[config.mk]
export PLATFORM = asap7
export DESIGN_NAME = vc_input_ctrl
export DESIGN_NICKNAME = d
export VERILOG_FILES = /design/src/rtl/noc_params_pkg.sv /design/src/rtl/vc_input_ctrl_buffer.sv /design/src/rtl/vc_input_ctrl.sv
export SDC_FILE = /design/constraint.sdc
export NUM_CORES = 1
export LEC_CHECK = 0
export ABC_AREA = 1
export BUFFER_PORTS_ARGS = -buffer_cell BUFx2_ASAP7_75t_R
export CAP_MARGIN = 10
export CELL_PAD_IN_SITES_DETAIL_PLACEMENT = 0
export CELL_PAD_IN_SITES_GLOBAL_PLACEMENT = 1
export CORE_MARGIN = 0.5
export CORE_UTILIZATION = 32
export CORNER = BC
export CTS_CLUSTER_DIAMETER = 25
export DETAILED_ROUTE_END_ITERATION = 7
export PLACE_DENSITY_LB_ADDON = 0.05
export SLEW_MARGIN = 20
export SYNTH_ARGS = -nofsm -noshare
export SYNTH_HDL_FRONTEND = slang
export SYNTH_SLANG_ARGS = --single-unit
[constraint.sdc]
# times in ps, capacitances in fF
create_clock -name clk -period 262 [get_ports clk]
set_input_delay 26.2 -clock clk [delete_from_list [all_inputs] [get_ports clk]]
set_output_delay 26.2 -clock clk [all_outputs]
set_load 0.5 [all_outputs]
[src/rtl/noc_params_pkg.sv]
// Shared NoC router types and flit field helpers.
// Flit layout: [W-1:W-2] type, followed by the destination field, then payload.
package noc_params_pkg;

  localparam int FLIT_TYPE_W = 2;
  localparam int MAX_FLIT_W  = 64;

  typedef enum logic [1:0] {
    HEAD     = 2'b00,
    BODY     = 2'b01,
    TAIL     = 2'b10,
    HEADTAIL = 2'b11
  } flit_type_t;

  typedef enum logic [1:0] {
    IDLE   = 2'b00,
    VA     = 2'b01,
    ACTIVE = 2'b10
  } fsm_state_t;

  // Callers zero-extend their flit to MAX_FLIT_W and pass the real width.
  function automatic flit_type_t type_of(input logic [MAX_FLIT_W-1:0] flit,
                                         input int flit_w);
    logic [MAX_FLIT_W-1:0] sh;
    sh = flit >> (flit_w - FLIT_TYPE_W);
    return flit_type_t'(sh[FLIT_TYPE_W-1:0]);
  endfunction

  function automatic logic [MAX_FLIT_W-1:0] dest_of(input logic [MAX_FLIT_W-1:0] flit,
                                                    input int flit_w,
                                                    input int dest_w);
    logic [MAX_FLIT_W-1:0] sh;
    logic [MAX_FLIT_W-1:0] mask;
    sh   = flit >> (flit_w - FLIT_TYPE_W - dest_w);
    mask = {MAX_FLIT_W{1'b1}} >> (MAX_FLIT_W - dest_w);
    return sh & mask;
  endfunction

endpackage

[src/rtl/vc_input_ctrl_buffer.sv]
// circular_buffer: FIFO of flits with combinational front-of-queue output.
// A write into a full buffer is accepted only when a read happens in the same cycle.
module circular_buffer #(
  parameter int BUFFER_SIZE = 8,
  parameter int FLIT_SIZE   = 16
) (
  input  logic                 clk,
  input  logic                 rst,
  input  logic                 read_i,
  input  logic                 write_i,
  input  logic [FLIT_SIZE-1:0] data_i,
  output logic [FLIT_SIZE-1:0] data_o,
  output logic                 is_full_o,
  output logic                 is_empty_o
);

  localparam int PTR_W = $clog2(BUFFER_SIZE);
  localparam int CNT_W = $clog2(BUFFER_SIZE + 1);
  localparam logic [CNT_W-1:0] FULL_CNT = CNT_W'(BUFFER_SIZE);

  logic [FLIT_SIZE-1:0] mem_q [BUFFER_SIZE];
  logic [PTR_W-1:0]     rd_ptr_q, rd_ptr_d;
  logic [PTR_W-1:0]     wr_ptr_q, wr_ptr_d;
  logic [CNT_W-1:0]     count_q, count_d;
  logic                 do_rd, do_wr;

  assign is_empty_o = (count_q == '0);
  assign is_full_o  = (count_q == FULL_CNT);
  assign do_rd      = read_i && !is_empty_o;
  assign do_wr      = write_i && (!is_full_o || do_rd);
  assign data_o     = mem_q[rd_ptr_q];

  // Power-of-two depth lets the pointers wrap naturally.
  always_comb begin
    rd_ptr_d = rd_ptr_q + PTR_W'(do_rd);
    wr_ptr_d = wr_ptr_q + PTR_W'(do_wr);
    count_d  = count_q;
    if (do_wr && !do_rd) begin
      count_d = count_q + CNT_W'(1);
    end else if (do_rd && !do_wr) begin
      count_d = count_q - CNT_W'(1);
    end
  end

  always_ff @(posedge clk) begin
    if (!rst) begin
      rd_ptr_q <= '0;
      wr_ptr_q <= '0;
      count_q  <= '0;
    end else begin
      rd_ptr_q <= rd_ptr_d;
      wr_ptr_q <= wr_ptr_d;
      count_q  <= count_d;
    end
  end

  always_ff @(posedge clk) begin
    if (do_wr) begin
      mem_q[wr_ptr_q] <= data_i;
    end
  end

endmodule

[src/rtl/vc_input_ctrl.sv]
// Per-VC input controller: buffers incoming flits, requests VC allocation for
// head flits, drains on switch grants and returns one credit per popped flit.
module vc_input_ctrl
  import noc_params_pkg::*;
#(
  parameter int BUFFER_SIZE = 8,
  parameter int FLIT_SIZE   = 16,
  parameter int DEST_SIZE   = 4
) (
  input  logic                 clk,
  input  logic                 rst,
  input  logic [FLIT_SIZE-1:0] data_i,
  input  logic                 valid_i,
  output logic                 va_request_o,
  output logic [DEST_SIZE-1:0] va_dest_o,
  input  logic                 va_grant_i,
  output logic [FLIT_SIZE-1:0] flit_o,
  output logic                 flit_valid_o,
  input  logic                 sa_grant_i,
  output logic                 credit_o,
  output logic                 overflow_o,
  output logic                 protocol_err_o,
  output logic                 is_empty_o,
  output logic                 is_full_o
);

  fsm_state_t           state_q, state_d;
  logic                 overflow_q, overflow_d;
  logic                 perr_q, perr_d;
  logic [FLIT_SIZE-1:0] front;
  logic                 buf_empty, buf_full;
  logic                 pop, wr, idle_drop, front_is_head;
  flit_type_t           front_type;
  logic [DEST_SIZE-1:0] front_dest;

  circular_buffer #(
    .BUFFER_SIZE(BUFFER_SIZE),
    .FLIT_SIZE  (FLIT_SIZE)
  ) u_buf (
    .clk       (clk),
    .rst       (rst),
    .read_i    (pop),
    .write_i   (wr),
    .data_i    (data_i),
    .data_o    (front),
    .is_full_o (buf_full),
    .is_empty_o(buf_empty)
  );

  always_comb begin
    front_type    = type_of(MAX_FLIT_W'(front), FLIT_SIZE);
    front_dest    = DEST_SIZE'(dest_of(MAX_FLIT_W'(front), FLIT_SIZE, DEST_SIZE));
    front_is_head = (front_type == HEAD) || (front_type == HEADTAIL);
    flit_valid_o  = (state_q == ACTIVE) && !buf_empty;
    idle_drop     = (state_q == IDLE) && !buf_empty && !front_is_head;
    // Pops are held off during reset so no credit escapes for discarded flits.
    pop           = rst && (idle_drop || (flit_valid_o && sa_grant_i));
    wr            = valid_i && (!buf_full || pop);
    overflow_d    = overflow_q || (valid_i && buf_full && !pop);
    perr_d        = perr_q || idle_drop;

    state_d = state_q;
    case (state_q)
      IDLE:   if (!buf_empty && front_is_head) state_d = VA;
      VA:     if (va_grant_i) state_d = ACTIVE;
      ACTIVE: if (pop && ((front_type == TAIL) || (front_type == HEADTAIL))) state_d = IDLE;
      default: state_d = IDLE;
    endcase
  end

  always_ff @(posedge clk) begin
    if (!rst) begin
      state_q    <= IDLE;
      overflow_q <= 1'b0;
      perr_q     <= 1'b0;
    end else begin
      state_q    <= state_d;
      overflow_q <= overflow_d;
      perr_q     <= perr_d;
    end
  end

  assign va_request_o   = (state_q == VA);
  assign va_dest_o      = va_request_o ? front_dest : '0;
  assign flit_o         = buf_empty ? '0 : front;
  assign credit_o       = pop;
  assign overflow_o     = overflow_q;
  assign protocol_err_o = perr_q;
  assign is_empty_o     = buf_empty;
  assign is_full_o      = buf_full;

endmodule

==> flow_summary.ini, run 1 <==
[status]
status = finished with violations
violations = setup timing

[worst_setup_path]
path_class = reg2reg
path_cells = BUFx6f > AOI21x1 > NAND2x1 > INVx1 > OAI21x1 > NAND2x1 > BUFx3 > NAND2x2 > AOI21x1 > OAI21x1 > AOI21x1 > BUFx6f > NAND3x2 > BUFx6f > NOR2x2 > AOI21x1
cp.required_ps = 314
r2r-end = u_buf.mem_q[0][12]$_DFFE_PP_
cpMostUsedCell = AOI21x1
setup.worst_path.end = u_buf.mem_q[0][12]$_DFFE_PP_
crit_path_start_kind = flip-flop
cp_top_family = buffers and inverters
path_buf_inv = 5
worst_ep_arrival_time_ps = 349
max_stage_delay_ps = 52
startpoint = u_buf.rd_ptr_q[0]$_SDFF_PN0_
cpMaxStageDelayCell = DFFHQNx2
regToRegStartpoint = u_buf.rd_ptr_q[0]$_SDFF_PN0_
worstRegToRegCells = 16
r2r_slack_ps = -35
end_kind = flip-flop
crit_cells = 16
path_max_fanout = 8

[cells_and_area]
n_fill_cell = 1643
final_nets = 981
utilization = 0.407
area_growth_pct = 26.1
stdcell_area_um2 = 133
final_cells = 1105
diodes = 0
layout-drive-gt1-share = 0.366

[grt]
grtUsageTotal = 0.0900
overflow = 0
grt_pass1_wl_um = 3970
grt_max_degree = 38
first_global_vias = 7201

[synthesis]
synth_warnings = 1
yosysUniqueCellTypes = 23
syn_nets = 814
syn_area_um2 = 106
seq_area_frac_synth = 0.392
synth-seq-cells = 142
syn_area_per_cell_um2 = 0.133
syn_inst = 792

[die]
die_x_um = 19.2
die-area_um2 = 368
core_area_um2 = 327
row_count = 67
chipHeight_um = 19.2
initial_utilization = 0.323
ios = 48

[sta]
finalCritPeriodShare = 1.13
holdWs_ps = 2.15
finalSetupTns_ps = -4280
clock.fmax_mhz = 3370
setup_ws_ps = -34.9
worstMarginPinSlew_ps = 75.6
rsz0062_at_grt = true
setup-violations-final = 154
period_needed_ps = 297
skew_ps = 5.47
hold_viol = 0
slew_violations = 0
relSlewSlack = 0.764

[flow_run]
cap_violations = 0

[routing]
drt_iter0_drc = 79
vias = 7433
route.detailed.drc = 0
wl_per_cell_um = 2.38
wl_um = 2630
dr_wl_m4_um = 99
wl_m2_um = 1150
dr.pass1.iters = 3
final_antenna_net_count = 0
wl_m3_um = 1340
vias_per_cell = 6.73

[clock_tree]
cts_buffers = 17
clock_sinks = 142
clk_pin_slew_ps = 12
insertion_delay_ps = 65
clockRootBuffer = BUFx4
cts_max_level = 4
cts_buffer_depth = 2
cts_tree = built

[power]
worst_ir_drop_vdd_mv = 7.85
leakagePower_nw = 92.8
p_per_area_nw_per_um2 = 28500
power.total_mw = 3.80

[worst_hold_path]
holdCritPathClass = in2reg

[placed_design]
hpwl_um = 1680
placed_cells = 989
placed_area_um2 = 115
port_buffers = 47
place_congestion = 0.542
dp_slack_ps = -29.4
## state kept, by name (all words and copies together), names as in the netlist
name and flops:
u_buf.mem_q 128, u_buf.count_q 4, u_buf.rd_ptr_q 3, u_buf.wr_ptr_q 3, state_q 2, overflow_o 1, protocol_err_o 1
## what timing repair did
item	CTS	global route
hold buffers	31	0
cloned	11	2
setup buffers	32	12
hold endpoints to repair	139	0
resized for setup	77	32
setup endpoints to repair	153	158
pin swaps	10	10
## cell usage in the layout, fill, tap and decap left out
master / n
NAND2x1: 16
DFFHQNx1: 141
AND3x1: 6
FAx1: 1
OAI21x1: 15
NOR3x1: 2
BUFx4: 1
NAND3x2: 8
INVx3: 2
INVx5: 1
OR2x2: 2
AO21x1: 139
BUFx10: 17
BUFx2: 73
BUFx12: 4
NAND2x2: 9
BUFx6f: 32
BUFx4f: 12
NOR2x1: 103
DFFHQNx2: 1
AND2x2: 21
AOI21x1: 161
NOR2x2: 53
INVx1: 31
INVx4: 1
BUFx3: 96
BUFx12f: 6
NAND3x1: 1
BUFx24: 4
OA21x2: 7
INVx2: 5
## synth_stat cells
cell	instances	area share
AND3x1	6	0.0050
NOR3x1	2	0.0030
NAND2x2	6	0.0083
OAI21x1	15	0.017
DFFHQNx1	142	0.39
NOR2x2	4	0.0055
NAND3x2	8	0.022
BUFx6f	16	0.022
OR2x2	2	0.0017
BUFx2	30	0.021
NAND2x1	19	0.016
INVx2	3	0.0017
NOR2x1	152	0.13
BUFx3	19	0.016
OA21x2	7	0.0068
FAx1	1	0.0019
AND2x2	21	0.017
BUFx12f	4	0.0099
AOI21x1	161	0.18
AO21x1	139	0.12
NAND3x1	1	0.0015
INVx4	1	0.00083
INVx1	33	0.014
## cell type report
type,count,area [um^2],area share
Timing Repair Buffer,217,21.3,0.160
Multi-Input combinational cell,544,58.4,0.438
Inverter,37,1.74,0.0130
Sequential cell,142,41.4,0.311
Clock inverter,3,0.248,0.00186
Tap cell,134,3.91,0.0293
Clock buffer,28,6.31,0.0473
## cells by family after synthesis
| logic type | share of synthesized area |
|---|---|
| compound gates | 0.316 |
| buf+inv | 0.0845 |
| fa+ha+maj | 0.00193 |
| simple gates | 0.206 |
| flops | 0.392 |
## worst reg2reg max path: stages, from the launching register on
cell and delay, ps:
DFFHQNx2 52, BUFx6f 21, AOI21x1 11, NAND2x1 13, INVx1 10, OAI21x1 11
NAND2x1 9, BUFx3 15, NAND2x2 8, AOI21x1 11, OAI21x1 13, AOI21x1 14
BUFx6f 22, NAND3x2 25, BUFx6f 22, NOR2x2 18, AOI21x1 11
## power by group
group          internal, mW  switching [mW]  total, mW
clock network         0.690           0.348       1.04
logic                 0.739           0.699       1.44
registers              1.17           0.156       1.33
## how the worst min path moves through the flow
stage | from | endpoint | slack [ps] | cells after the start
6_report | data_i[15] | u_buf.mem_q[4][15]$_DFFE_PP_ | 2 | 4
5_1_grt | data_i[15] | u_buf.mem_q[4][15]$_DFFE_PP_ | 0.7 | 4
4_1_cts | data_i[3] | u_buf.mem_q[2][3]$_DFFE_PP_ | 0.04 | 4
3_5_place_dp | u_buf.mem_q[6][10]$_DFFE_PP_ | u_buf.mem_q[6][10]$_DFFE_PP_ | 35 | 1
3_3_place_gp | u_buf.mem_q[7][13]$_DFFE_PP_ | u_buf.mem_q[7][13]$_DFFE_PP_ | 35 | 1
2_1_floorplan | va_grant_i | state_q[1]$_SDFFE_PN0P_ | 31 | 2
## metal layers
layer | up-vias | global-route usage | share of wire
M1 | 2943 | - | -
M2 | 4230 | 0.209 | 0.44
M3 | 221 | 0.190 | 0.51
M4 | 39 | 0.0178 | 0.038
M5 | 0 | 0.0191 | 0.014
M6 | 0 | 0 | 0
M7 | - | 0 | 0
(Power assumes the default switching activity.)
==> inputs of run 2 (changes only) <==
- CTS_BUF_LIST: not set -> BUFx16f_ASAP7_75t_R
- REMOVE_ABC_BUFFERS: not set -> 1
==> flow_summary.ini, run 2 (synthesized netlist as in run 1, its figures left out) <==
[die]
die_x_um = 19.2
chipHeight_um = 19.2
initial_utilization = 0.323
ios = 48
row_count = 67
core_area_um2 = 327
die-area_um2 = 368

[routing]
wl_per_cell_um = 2.37
wl_m2_um = 1140
vias = 7464
wl_m3_um = 1280
wl_um = 2590
drt_iter0_drc = 73
dr_wl_m4_um = 119
route.detailed.drc = 0
final_antenna_net_count = 0
vias_per_cell = 6.84
dr.pass1.iters = 3

[flow_run]
cap_violations = 0

[cells_and_area]
diodes = 0
stdcell_area_um2 = 136
mostFrequentLayoutCells = AOI21x1 (161), DFFHQNx1 (141), AO21x1 (139), NOR2x1 (89), BUFx3 (69)
layout-drive-gt1-share = 0.366
largest_registers = u_buf.mem_q: 128 flops, u_buf.count_q: 4 flops
final_nets = 966
final_cells = 1091
n_fill_cell = 1678
largest_register_ff_count = 128
area_growth_pct = 28.4
top_register = u_buf.mem_q
layout_commonest_cell = AOI21x1

[worst_setup_path]
path_class = reg2out
end_kind = output pin
cp.required_ps = 236
path_cells = BUFx6f > BUFx10 > AO21x1 > AO21x1 > AND2x2 > OA21x2 > INVx1 > AND2x2 > BUFx2
worst_ep_arrival_time_ps = 273
r2r_slack_ps = -25
path_max_fanout = 57
cpMaxStageDelayCell = DFFHQNx2
regToRegStartpoint = u_buf.rd_ptr_q[0]$_SDFF_PN0_
r2r-end = u_buf.mem_q[4][8]$_DFFE_PP_
worstRegToRegCells = 17
crit_path_start_kind = flip-flop
max_stage_delay_ps = 45

[sta]
setup_ws_ps = -36.8
skew_ps = 6.87
clock.fmax_mhz = 3350
worstMarginPinSlew_ps = 104
rsz0062_at_grt = true
slew_violations = 0
finalCritPeriodShare = 1.14
relSlewSlack = 0.674
hold_viol = 0
setup-violations-final = 153
finalSetupTns_ps = -2699
period_needed_ps = 299

[clock_tree]
cts_tree = built
clock_sinks = 142
cts_buffer_depth = 2
cts_max_level = 4
clk_pin_slew_ps = 11
cts_buffers = 17
clockRootBuffer = BUFx16f
insertion_delay_ps = 50

[placed_design]
place_congestion = 0.530
hpwl_um = 1560
port_buffers = 47
placed_area_um2 = 114
dp_slack_ps = -28.0
placed_cells = 984

[grt]
grt_pass1_wl_um = 3860
overflow = 0
grt_max_degree = 58
first_global_vias = 7075
grtUsageTotal = 0.0873

[worst_hold_path]
holdCritPathClass = in2reg
hold_start = data_i[12]
hold_depth = 3
min_to = u_buf.mem_q[1][12]$_DFFE_PP_

[power]
p_per_area_nw_per_um2 = 27500
power.total_mw = 3.74
leakagePower_nw = 102
worst_ir_drop_vdd_mv = 8.19

[status]
violations = setup timing
status = finished with violations
run 2: cell count changes in the layout (fill, tap and decap cells not counted), sizes merged:
| cell | change |
|---|---|
| INV | +12 |
| BUF | -26 |
run 2: power by group:
group          switching (mW)  internal [mW]  total [mW]
Combinational           0.681          0.678        1.36
Sequential              0.158           1.18        1.33
Clock                   0.398          0.648        1.05
Total                    1.24           2.50        3.74
run 2: through the flow:
stage          hold slack (ps)   util
6_report                  5.76  0.415
5_1_grt                   5.05  0.415
4_1_cts                   1.16  0.399
3_5_place_dp              35.5  0.350
3_3_place_gp              35.1  0.350
2_1_floorplan             25.0      -
run 2: worst max-delay path by stage:
stage,to,cells after the start,from
2_1_floorplan,u_buf.mem_q[7][0]$_DFFE_PP_,12,u_buf.rd_ptr_q[0]$_SDFF_PN0_
3_3_place_gp,u_buf.count_q[2]$_SDFFE_PN0P_,16,u_buf.rd_ptr_q[0]$_SDFF_PN0_
3_5_place_dp,u_buf.mem_q[7][5]$_DFFE_PP_,15,u_buf.rd_ptr_q[0]$_SDFF_PN0_
4_1_cts,u_buf.mem_q[7][5]$_DFFE_PP_,17,u_buf.rd_ptr_q[0]$_SDFF_PN0_
5_1_grt,va_dest_o[3],9,u_buf.rd_ptr_q[0]$_SDFF_PN0_
6_report,va_dest_o[3],9,u_buf.rd_ptr_q[0]$_SDFF_PN0_
run 2: timing repair:
item | CTS | global route
endpoints found under the hold margin | 75 | 0
gates resized for setup | 122 | 73
setup endpoints to repair | 151 | 157
hold buffers | 12 | 0
pin swaps | 18 | 18
gates cloned | 12 | 4
setup buffers | 35 | 20
run 2: layer usage:
metal  global-route usage  part of all wire  vias up
M6                      0                 0        0
M3                  0.174              0.50      268
M1                      -                 -     2916
M7                      0                 0        -
M2                  0.211              0.44     4243
M4                 0.0192             0.046       37
M5                 0.0203             0.016        0
run 2: worst max-delay path: cells and delay by family (launching register included):
kind	cells	cell delay (ps)
compound gates	3	64
flops	1	45
buf+inv	4	58
simple gates	2	28
run 2: area by class of cell:
cell class                 count  area, um^2  area share
clock buffer                  18        5.77      0.0425
clock inverter                14       0.919     0.00677
inverter                      37        1.72      0.0127
multi-input combinational    544        59.1       0.436
sequential                   142        41.4       0.305
tap                          134        3.91      0.0288
timing repair buffer         201        22.7       0.168
timing repair inverter         1       0.117    0.000860
